--- config.mk ---
export PLATFORM = ihp-sg13g2
export DESIGN_NAME = shot_controller
export DESIGN_NICKNAME = d
export VERILOG_FILES = /design/src/rtl/shot_controller.sv
export SDC_FILE = /design/constraint.sdc
export NUM_CORES = 1
export LEC_CHECK = 0
export ABC_AREA = 1
export ABC_CLOCK_PERIOD_IN_PS = 3580
export BUFFER_PORTS_ARGS = -buffer_cell sg13g2_buf_2
export CAP_MARGIN = 20
export CELL_PAD_IN_SITES_DETAIL_PLACEMENT = 2
export CELL_PAD_IN_SITES_GLOBAL_PLACEMENT = 2
export CORE_ASPECT_RATIO = 1.5
export CORE_MARGIN = 30
export CORE_UTILIZATION = 35
export DETAILED_ROUTE_END_ITERATION = 12
export PLACE_DENSITY = 0.89
export SYNTH_ARGS = -nofsm -noshare
export SYNTH_HDL_FRONTEND = slang
export SYNTH_SLANG_ARGS = --single-unit
--- constraint.sdc ---
create_clock -name clk -period 3.58 [get_ports clk]
set_clock_uncertainty 0.15 [all_clocks]
set_input_delay 0.358 -clock clk [delete_from_list [all_inputs] [get_ports clk]]
set_output_delay 0.358 -clock clk [all_outputs]
set_load 0.05 [all_outputs]
--- src/rtl/shot_controller.sv ---
// rtl/shot_controller.sv - player projectile launch, flight, hit detection and scoring (optional miss counter: SHOT_MISS_COUNT_EN)
module shot_controller #(
    parameter int BULLET_START_Y = 448,
    parameter int BULLET_STEP    = 4,
    parameter int BULLET_HALF_W  = 2,
    parameter int BULLET_H       = 8,
    parameter int TARGET_HALF_W  = 10,
    parameter int TARGET_HALF_H  = 16,
    parameter int MAX_SCORE      = 10
) (
    input  logic       clk,
    input  logic       reset,
    input  logic       tick,
    input  logic       fire,
    input  logic [9:0] ship_x,
    input  logic [9:0] target_x,
    input  logic [9:0] target_y,
    output logic [9:0] bullet_x,
    output logic [9:0] bullet_y,
    output logic       bullet_active,
    output logic       hit,
    output logic [3:0] score,
    output logic       game_done,
    output logic [3:0] misses
);

    typedef enum logic [1:0] {IDLE, FLY, HIT, DONE} state_t;

    localparam logic [9:0]  START_Y  = 10'(BULLET_START_Y);
    localparam logic [9:0]  STEP     = 10'(BULLET_STEP);
    localparam logic [10:0] X_REACH  = 11'(TARGET_HALF_W + BULLET_HALF_W);
    localparam logic [10:0] HALF_H   = 11'(TARGET_HALF_H);
    localparam logic [10:0] BUL_H    = 11'(BULLET_H);
    localparam logic [3:0]  SCORE_MX = 4'(MAX_SCORE);

    state_t      state;
    logic        fire_q;
    logic        fire_req;
    logic        fire_rise;
    logic [10:0] bx, tx, by, ty;
    logic [10:0] dx;
    logic [10:0] t_top;
    logic        collide;

    assign fire_rise = fire & ~fire_q;

    // Overlap test done at 11 bits so neither the sums nor the differences can wrap.
    always_comb begin
        bx      = {1'b0, bullet_x};
        tx      = {1'b0, target_x};
        by      = {1'b0, bullet_y};
        ty      = {1'b0, target_y};
        dx      = (bx >= tx) ? (bx - tx) : (tx - bx);
        t_top   = (ty >= HALF_H) ? (ty - HALF_H) : 11'd0;
        collide = (dx <= X_REACH) && (by <= ty + HALF_H) && (by + BUL_H >= t_top);
    end

`ifndef SHOT_MISS_COUNT_EN
    assign misses = 4'd0;
`endif

    // Game FSM: fire edge latching every cycle, everything else advances on tick only.
    always_ff @(posedge clk or posedge reset) begin
        if (reset) begin
            state         <= IDLE;
            bullet_x      <= 10'd0;
            bullet_y      <= START_Y;
            bullet_active <= 1'b0;
            hit           <= 1'b0;
            score         <= 4'd0;
            game_done     <= 1'b0;
            fire_req      <= 1'b0;
            fire_q        <= 1'b0;
`ifdef SHOT_MISS_COUNT_EN
            misses        <= 4'd0;
`endif
        end else begin
            fire_q <= fire;
            hit    <= 1'b0;
            if (state != IDLE) begin
                fire_req <= 1'b0;
            end else if (fire_rise) begin
                fire_req <= 1'b1;
            end
            if (tick) begin
                case (state)
                    IDLE: begin
                        if (fire_req || fire_rise) begin
                            bullet_x      <= ship_x;
                            bullet_y      <= START_Y;
                            bullet_active <= 1'b1;
                            fire_req      <= 1'b0;
                            state         <= FLY;
                        end
                    end
                    FLY: begin
                        if (collide) begin
                            hit   <= 1'b1;
                            score <= (score == SCORE_MX) ? score : score + 4'd1;
                            state <= HIT;
                        end else if (bullet_y < STEP) begin
                            bullet_active <= 1'b0;
`ifdef SHOT_MISS_COUNT_EN
                            misses <= (misses == 4'd15) ? misses : misses + 4'd1;
                            if (misses >= 4'd14) begin
                                state     <= DONE;
                                game_done <= 1'b1;
                            end else begin
                                state <= IDLE;
                            end
`else
                            state <= IDLE;
`endif
                        end else begin
                            bullet_y <= bullet_y - STEP;
                        end
                    end
                    HIT: begin
                        bullet_active <= 1'b0;
                        if (score == SCORE_MX) begin
                            state     <= DONE;
                            game_done <= 1'b1;
                        end else begin
                            state <= IDLE;
                        end
                    end
                    DONE: begin
                        bullet_active <= 1'b0;
                        game_done     <= 1'b1;
                    end
                    default: state <= IDLE;
                endcase
            end
        end
    end

endmodule

==> results.toml, run 1 <==
[outcome]
status = "complete, no violations"

[timing]
slew_headroom = 0.800
clock.fmax_mhz = 403
drv_fanout = 0
fin_crit_sh = 0.692
hold_ws_ns = 0.131
worst_pin_slew_ns = 0.501
rsz0062_at_grt = "no"
final-hold-violation-count = 0
setup_violations = 0
min_period_ns = 2.48
slew_viol_final = 0
setup_tns_ns = 0

[floorplan]
ios = 65
rows = 39
die_area_sq_um = 33000
coreArea_sq_um = 14500
die_h_um = 208
start_util = 0.353
die_w_um = 159
well_tap_count = 0

[grt]
grt_first_pass_wirelength_um = 21800
grt_start_max_net_pins = 9
overflow = 0
antenna_found_initial = 0
grt_usage = 0.0571
grt_pass1_vias = 3188

[clock_network]
cts.clk_slew.worst_paths_ns = 0.03
clock_latency_ns = 0.17
ctsHoldBuffers = 0
cts_tree = "done"
cts-resized-gates = 0
clock-root-buffer = "buf_8"
post-cts-setup-buffers = 0
clock_sinks = 29
clockBufferDepth = 2
cts_buffers = 9
htree_levels = 3

[detailed_routing]
wl_metal3_um = 4840
drc = 0
dr.first_iter.drc_count = 151
metal4_length_um = 273
first_pass_iters = 4
avgRoutedWirePerCell_um = 25.9
final_antenna_net_count = 0
vias_per_cell = 5.53
vias = 2959
wl_um = 13900
wl_metal2_um = 8740

[critical_path]
crit_type = "in -> reg"
cp_top_family = "simple AND/OR/NAND/NOR gates"
cp_cell_sequence = "buf_2, inv_4, nor2_2, nor2_2, nand3_1, nand2_2, nand2_2, nand2_2, nand2_2, nand2_2, nand2_2, buf_1, o21ai_1, nand2_1, nand2_1, nand2_1, nand2_2, nor2_2, nand2_2, nand3_1, nor2_2, nor2_2"
cp.required_ns = 3.48
crit_top_cell = "nand2_2"
cp_slowest_cell = "nand3_1"
arrival_ns = 2.38
cp-start-kind = "primary input"
critPathCaptureType = "flip-flop"
path_max_fanout = 8
cpPeakStageDelay_ns = 0.40
crit_buf_inv = 3

[power_and_ir_drop]
power_leakage_nw = 543
p_per_area_nw_per_um2 = 332
ir_worst_vdd_v = 0.00192

[synthesis]
netlist_top_cells_area = "dfrbpq_1 28%, nand2_1 16%, nor2_1 8.1%"
ys_seq_elements = 29
yosysWarnings = 1
syn_area_sq_um = 5120
yosys-top-cells-count = "110 x nand2_1, 57 x nor2_1, 53 x inv_1"
yosys_most_used_dff = "dfrbpq_1"
synth.most_common_cell = "nand2_1"
ys_types = 30
syn_inst = 465
syn_area_per_cell_sq_um = 11.0
ys_seq_area_frac = 0.277
yosys.area.top_type = "dfrbpq_1"
synth_top_cell_area_share = 0.277

[place]
portBuffers = 58
gp_congestion = 0.506
dpl.hpwl_um = 11800

[layout]
n_antenna_cell = 0
fin_nets = 568
fin_util = 0.401
syn2layout_area_growth_pct = 13.7
fill_cells = 1113
drive_gt1_frac = 0.236

[hold_path]
hold_class = "reg -> reg"

[job]
drv_cap = 0
==> layout by cell type, fill, tap and decap left out, drive strengths merged, types with 3 or more instances in the layout <==
master	instances
mux2	3
inv	67
tielo	6
nor2	76
nand4	12
nor2b	10
nor3	6
buf	81
nand2	134
xnor2	9
a22oi	3
dfrbpq	29
nand3	33
o21ai	12
nand2b	13
a21oi	35
==> per-stage QoR <==
| step | instances | power [mW] | setup slack, ns | instance area, sq um |
|---|---|---|---|---|
| finish | 535 | 1.93 | 1.10 | 5820 |
| floorplan | 470 | 1.40 | 1.47 | 5160 |
| detailed placement | 523 | 1.65 | 0.947 | 5590 |
| global placement | 523 | 1.61 | 1.12 | 5590 |
| CTS | 535 | 1.95 | 1.09 | 5820 |
| global route | 535 | 2.08 | 0.891 | 5820 |
==> layout make-up <==
type	instances	area, sq um	area share
Clock inverter	3	16.3	0.00281
Tie cell	6	43.5	0.00748
Sequential cell	29	1420	0.244
Clock buffer	9	212	0.0365
Timing Repair Buffer	72	628	0.108
Inverter	64	379	0.0651
Multi-Input combinational cell	352	3120	0.536
==> where the power goes <==
part | total [mW] | switching (mW) | internal, mW
registers | 0.643 | 0.0757 | 0.567
clock network | 0.289 | 0.102 | 0.187
logic | 1.00 | 0.672 | 0.328
total | 1.93 | 0.850 | 1.08
==> layer usage <==
metal   track usage  up-vias  share of wire
Metal3       0.0698       35           0.35
Metal2        0.172     1314           0.63
Metal5            0        -              0
Metal4     0.000975        0          0.020
Metal1            -     1610              -
==> flip-flops by register name (all words and copies together) (netlist names) <==
signal and cells:
bullet_active 1, bullet_x 10, bullet_y 8, fire_q 1, fire_req 1, game_done 1, hit 1, score 4
state 2
==> worst paths after layout <==
kind / startpoint / to / slack (ns) / cells past startpoint
worst max-delay path: target_x[2] / bullet_y[9]$_DFFE_PP0P_ / 1.10 / 22
worst max register to register: bullet_x[2]$_DFFE_PP0P_ / bullet_y[9]$_DFFE_PP0P_ / 1.11 / 22
worst min-delay path: game_done$_DFFE_PP0P_ / game_done$_DFFE_PP0P_ / 0.13 / 1
max in group asynchronous: reset / bullet_y[4]$_DFFE_PP0P_ / 2.19 / 5
min in group asynchronous: reset / bullet_x[1]$_DFFE_PP0P_ / 0.35 / 2
worst min register to register: game_done$_DFFE_PP0P_ / game_done$_DFFE_PP0P_ / 0.13 / 1
==> cell families after synthesis <==
group                     synth area share
xor gates and xnor gates            0.0312
buffers and inverters                0.112
AOI/OAI and AO/OA                   0.0932
and+or+nand+nor                      0.474
muxes                               0.0106
DFF                                  0.277
other                              0.00142
Note: power is estimated with default switching activity, not from simulation.
==> run 2: changes to the inputs <==
ABC_CLOCK_PERIOD_IN_PS = 2000   (was 3580)
CORE_UTILIZATION = 30   (was 35)
PLACE_DENSITY = 0.81   (was 0.89)
clock period = 2 ns   (was 3.58 ns; I/O delays follow)
==> run 2 against run 1 <==
- the run now ends with setup timing unresolved
- final cell count up 13%
- non-clock buffer count up 66
- worst setup slack worse by 1.2 ns
- final area up 11%
- critical path depth up 1
- clock power up 90%
- count of clock-buffer cells in the layout up 3
- total power up 100%
- wire length up 14%
- register-to-register slack worse by 1.3 ns
- critical path type is now reg -> reg
- largest cell class unchanged
==> results.toml, run 2 (same netlist as run 1, synthesis figures left out) <==
[outcome]
status = "finished with violations"
violations = "setup timing"

[critical_path]
cp_cell_sequence = "inv_4, nor2_2, o21ai_1, nand2_2, nand2_2, nand2_2, nand2_2, nand2_2, nand2_2, buf_8, nand2_2, nand2_2, nand2b_1, nand3_1, nor2_2, nand2_2, buf_1, nor2_2, nand2_2, nand3_1, buf_8, nand2_2, nand2_2"
cp-start-kind = "flip-flop"
path_max_fanout = 8
r2r.worst_path.cells = 23
arrival_ns = 2.04
crit_top_cell = "nand2_2"
r2r_end = "bullet_y[5]$_DFFE_PP0P_"
cpPeakStageDelay_ns = 0.20
cp.required_ns = 1.90
critPathCaptureType = "flip-flop"
rr_startpoint = "bullet_x[1]$_DFFE_PP0P_"
ff2ff_setup_slack_ns = -0.14
cp_slowest_cell = "dfrbpq_2"
crit_type = "reg -> reg"

[layout]
syn2layout_area_growth_pct = 26.0
multi_input_area_sq_um = 3180
seqCellArea_sq_um = 1440
fin_nets = 634
fill_cells = 1295
final_cell_mix = "101 x nand2_1, 74 x buf_1, 64 x buf_2, 56 x inv_1, 52 x nor2_1"
largest_register_ffs = 10
drive_gt1_frac = 0.265
n_antenna_cell = 0
regMostFlops = "bullet_x"
reg_top3 = "bullet_x x10, bullet_y x8, score x4"
final_common_cell = "nand2_1"

[timing]
min_period_ns = 2.14
drv_fanout = 0
final-hold-violation-count = 0
layout_setup_ws_ns = -0.140
clock.fmax_mhz = 467
slew_viol_final = 0
setup_violations = 16
worst_pin_slew_ns = 0.302
fin_crit_sh = 1.07
rsz0062_at_grt = "yes"
hold_ws_ns = 0.0685
slew_headroom = 0.879

[floorplan]
ios = 65
die_w_um = 167
rows = 42
die_h_um = 220
coreArea_sq_um = 16800
start_util = 0.304
die_area_sq_um = 36700
well_tap_count = 0

[grt]
overflow = 0
grt_usage = 0.0555
grt_first_pass_wirelength_um = 23400
grt_start_max_net_pins = 9
antenna_found_initial = 0
grt_pass1_vias = 3435

[power_and_ir_drop]
clkPwrFrac = 0.142
ir_worst_vdd_v = 0.00828
p_int_mw = 2.16
switching_share = 0.440
p_comb_frac = 0.556
power_leakage_nw = 652
seq_power_share = 0.302
power.total_mw = 3.86
p_per_area_nw_per_um2 = 598
p_sw_mw = 1.70

[hold_path]
hold_class = "in -> reg"
holdPathEnd = "bullet_x[1]$_DFFE_PP0P_"
hp-start = "ship_x[1]"
hold_path_depth = 3

[job]
drv_cap = 0

[clock_network]
htree_levels = 3
cts.clk_slew.worst_paths_ns = 0.03
clock_latency_ns = 0.17
clockBufferDepth = 2
clock_sinks = 29
clock-root-buffer = "buf_8"
cts_buffers = 9
cts_tree = "done"

[detailed_routing]
first_pass_iters = 4
drc = 0
dr.first_iter.drc_count = 135
avgRoutedWirePerCell_um = 26.0
wl_um = 15700
final_antenna_net_count = 0
vias = 3293
vias_per_cell = 5.45

[place]
portBuffers = 58
gp_congestion = 0.519
place_ws_ns = -0.172
dpl.hpwl_um = 12800
==> run 2: cell types whose count changed in the layout (fill, tap and decap cells not counted), moves of 2 or more <==
cell / previous run / this run
nand2_1: 110 / 101
nor2_2: 19 / 24
dfrbpq_2: 0 / 11
buf_1: 14 / 74
nor2_1: 57 / 52
dfrbpq_1: 29 / 18
buf_8: 9 / 11
buf_2: 58 / 64
nand2_2: 24 / 33
==> run 2: power groups by stage <==
| stage | clock network [mW] | logic (mW) | registers (mW) |
|---|---|---|---|
| detailed placement | 0 | 2.01 | 1.17 |
| global placement | 0 | 1.92 | 1.16 |
| global route | 0.593 | 2.36 | 1.19 |
| CTS | 0.561 | 2.07 | 1.17 |
| floorplan | 0 | 1.20 | 1.33 |
| finish | 0.549 | 2.15 | 1.17 |
==> run 2: area by class of cell <==
cell class / count / share of cell area
Clock inverter: 3 / 0.00253
Multi-Input combinational cell: 352 / 0.492
Tie cell: 6 / 0.00675
Clock buffer: 12 / 0.0363
Inverter: 64 / 0.0593
Sequential cell: 29 / 0.223
Timing Repair Buffer: 138 / 0.180
==> run 2: repair_timing <==
item,4_1_cts,5_1_grt
setup buffers,7,6
endpoints found under the setup margin,16,16
endpoints found under the hold margin,1,0
pin swaps,13,9
resized for setup,8,9
hold buffers,1,0
==> run 2: metrics by stage <==
| stage | setup TNS (ns) | instance area [sq um] | instances | util |
|---|---|---|---|---|
| after floorplan | 0 | 5180 | 470 | - |
| after detailed placement | -2.10 | 6030 | 575 | 0.358 |
| final | -1.83 | 6450 | 604 | 0.383 |
| after global routing | -4.79 | 6450 | 604 | 0.383 |
| after CTS | -1.75 | 6370 | 598 | 0.378 |
| after global placement | -0.514 | 6030 | 575 | 0.358 |
==> run 2: how the worst max path moves through the flow <==
stage	startpoint	end	depth (start not counted)
after global routing	bullet_y[3]$_DFFE_PP0P_	bullet_y[5]$_DFFE_PP0P_	19
after CTS	bullet_x[1]$_DFFE_PP0P_	bullet_y[5]$_DFFE_PP0P_	23
after detailed placement	target_x[6]	score[1]$_DFFE_PP0P_	20
after floorplan	bullet_x[2]$_DFFE_PP0P_	bullet_y[9]$_DFFE_PP0P_	20
after global placement	target_x[2]	score[2]$_DFFE_PP0P_	22
final	bullet_x[1]$_DFFE_PP0P_	bullet_y[5]$_DFFE_PP0P_	23
==> run 2: per-layer routing <==
| layer | up-vias | track usage | wire (um) |
|---|---|---|---|
| Metal5 | - | 0 | 14 |
| Metal4 | 2 | 0 | 351 |
| Metal3 | 59 | 0.0668 | 5250 |
| Metal2 | 1487 | 0.168 | 10100 |
| Metal1 | 1745 | - | - |
==> run 2: worst max-delay path, delay by kind of cell (launching register included) <==
family                 cells  cell delay (ns)
buffers and inverters      4             0.34
AO/OA/AOI/OAI              1             0.11
AND/OR/NAND/NOR           18             1.22
flip-flops                 1             0.20
==> run 3: changes to the inputs <==
ABC_CLOCK_PERIOD_IN_PS = 1950   (was 2000)
PLACE_DENSITY = 0.82   (was 0.81)
clock period = 1.95 ns   (was 2 ns; I/O delays follow)
==> run 3 against run 2 <==
- via count grew 11%
- sequential power is essentially flat
- the run still ends with setup timing unresolved
- largest cell class unchanged
- wire length is 12% higher
- register-to-register slack worse by 0.10 ns
- total power is 8.5% higher
- clock power increased by 4.7%
- final area increased by 4.4%
- final cell count grew 4.1%
- combinational power rose by 13%
- largest power group unchanged
- die area stayed put
- count of clock-buffer cells in the layout unchanged
==> results.toml, run 3 (same netlist as run 1, synthesis figures left out) <==
[layout]
fill_cells = 1265
final_cell_mix = "100 x buf_1, 89 x nand2_1, 61 x buf_2, 55 x inv_1, 48 x nor2_1"
fin_cells = 629
n_antenna_cell = 0
syn2layout_area_growth_pct = 31.6
fin_nets = 659
drive_gt1_frac = 0.289
largest_register_ffs = 10
regMostFlops = "bullet_x"
final_common_cell = "buf_1"
reg_top3 = "bullet_x x10, bullet_y x8, score x4"

[timing]
slew_viol_final = 0
slew_headroom = 0.875
setup_violations = 16
final-hold-violation-count = 0
drv_fanout = 0
worst_pin_slew_ns = 0.313
setup_tns_ns = -3.11
layout_setup_ws_ns = -0.244
fin_crit_sh = 1.13
min_period_ns = 2.19
rsz0062_at_grt = "yes"
clock.fmax_mhz = 456

[power_and_ir_drop]
switching_share = 0.450
power_leakage_nw = 642
p_sw_mw = 1.88
clkPwrFrac = 0.137
seq_power_share = 0.284
p_int_mw = 2.30
ir_worst_vdd_v = 0.00707
p_per_area_nw_per_um2 = 622
p_comb_frac = 0.579

[hold_path]
hold_path_depth = 3
hold_class = "in -> reg"
hp-start = "ship_x[0]"
holdPathEnd = "bullet_x[0]$_DFFE_PP0P_"

[detailed_routing]
metal4_length_um = 853
final_antenna_net_count = 0
dr.first_iter.drc_count = 187
vias = 3644
wl_metal2_um = 10800
wl_um = 17600
avgRoutedWirePerCell_um = 28.0
wl_metal3_um = 5930
first_pass_iters = 5
drc = 0
vias_per_cell = 5.79

[critical_path]
cp.required_ns = 1.84
critPathCaptureType = "flip-flop"
r2r_end = "bullet_y[9]$_DFFE_PP0P_"
r2r.worst_path.cells = 22
path_max_fanout = 8
arrival_ns = 2.09
ff2ff_setup_slack_ns = -0.24
cp-start-kind = "flip-flop"
crit_type = "reg -> reg"
rr_startpoint = "bullet_x[7]$_DFFE_PP0P_"

[clock_network]
clock-root-buffer = "buf_8"
clock_sinks = 29
cts_tree = "done"
htree_levels = 3
clock_latency_ns = 0.18
clockBufferDepth = 2
cts.clk_slew.worst_paths_ns = 0.03
cts_buffers = 9

[grt]
grt_first_pass_wirelength_um = 25500
grt_usage = 0.0605
overflow = 0
grt_pass1_vias = 3643
grt_start_max_net_pins = 9
antenna_found_initial = 0

[outcome]
status = "finished with violations"
violations = "setup timing"

[floorplan]
well_tap_count = 0
die_area_sq_um = 36700
ios = 65
start_util = 0.304
coreArea_sq_um = 16800
die_w_um = 167
die_h_um = 220
rows = 42

[job]
drv_cap = 0

[place]
place_ws_ns = -0.178
dpl.hpwl_um = 12600
gp_congestion = 0.514
portBuffers = 58
dp.cells = 583
==> run 3: timing repair <==
action                                  CTS  global route
pin swaps                                18            24
hold buffers                              1             0
hold endpoints to repair                  1             0
setup buffers                            19            13
gates resized for setup                  16            20
endpoints found under the setup margin   16            16
==> run 3: layout make-up <==
| class | instances | area, sq um | share of cell area |
|---|---|---|---|
| Multi-Input combinational cell | 352 | 3250 | 0.483 |
| Sequential cell | 29 | 1440 | 0.214 |
| Timing Repair Buffer | 163 | 1360 | 0.202 |
| Inverter | 64 | 388 | 0.0576 |
| Clock buffer | 12 | 234 | 0.0347 |
| Tie cell | 6 | 43.5 | 0.00646 |
| Clock inverter | 3 | 16.3 | 0.00242 |
==> run 3: power groups by stage <==
stage	Clock [mW]	Combinational (mW)	Sequential [mW]
after global routing	0.612	2.66	1.21
after detailed placement	0	2.08	1.20
final	0.575	2.42	1.19
after global placement	0	1.99	1.19
after floorplan	0	1.24	1.37
after CTS	0.581	2.24	1.18
==> run 3: through the flow <==
stage          total power [mW]  cell area [sq um]  hold slack, ns  utilization
5_1_grt                    4.48               6740          0.0408        0.400
6_report                   4.19               6740          0.0525        0.400
3_5_place_dp               3.27               6120           0.128        0.363
4_1_cts                    4.01               6590          0.0432        0.391
2_1_floorplan              2.61               5190          0.0772            -
3_3_place_gp               3.17               6120           0.124        0.363
==> run 3: worst max-delay path by stage <==
stage                       startpoint                        end  slack, ns  cells after the start
6_report       bullet_x[7]$_DFFE_PP0P_    bullet_y[9]$_DFFE_PP0P_      -0.24                     22
5_1_grt        bullet_x[8]$_DFFE_PP0P_    bullet_y[9]$_DFFE_PP0P_      -0.39                     22
4_1_cts        bullet_x[2]$_DFFE_PP0P_  bullet_active$_DFFE_PP0P_      -0.08                     23
3_5_place_dp               target_x[2]       score[0]$_DFFE_PP0P_      -0.18                     23
3_3_place_gp               target_x[8]    bullet_y[9]$_DFFE_PP0P_      -0.05                     21
2_1_floorplan  bullet_x[2]$_DFFE_PP0P_    bullet_y[9]$_DFFE_PP0P_      0.004                     22
==> run 3: worst max-delay path, stage by stage (launching register included) <==
cell,delay [ns]
dfrbpq_2,0.21
inv_4,0.03
nor2_2,0.05
nor2_2,0.08
nand2_2,0.07
o21ai_1,0.19
nor2_2,0.08
nand2_2,0.06
nand2_2,0.09
buf_8,0.11
nand2b_1,0.05
buf_1,0.07
nand3_1,0.08
nand2_1,0.09
nand2_2,0.07
nor2_2,0.06
nand2_2,0.08
nor2_2,0.10
nand2_2,0.07
nand3_1,0.06
buf_8,0.11
nor2_2,0.03
nor2_2,0.08
==> run 3: per-layer routing <==
layer   share of wire  GRT usage
Metal5         0.0014          0
Metal4          0.048   0.000979
Metal3           0.34     0.0729
Metal2           0.61      0.182
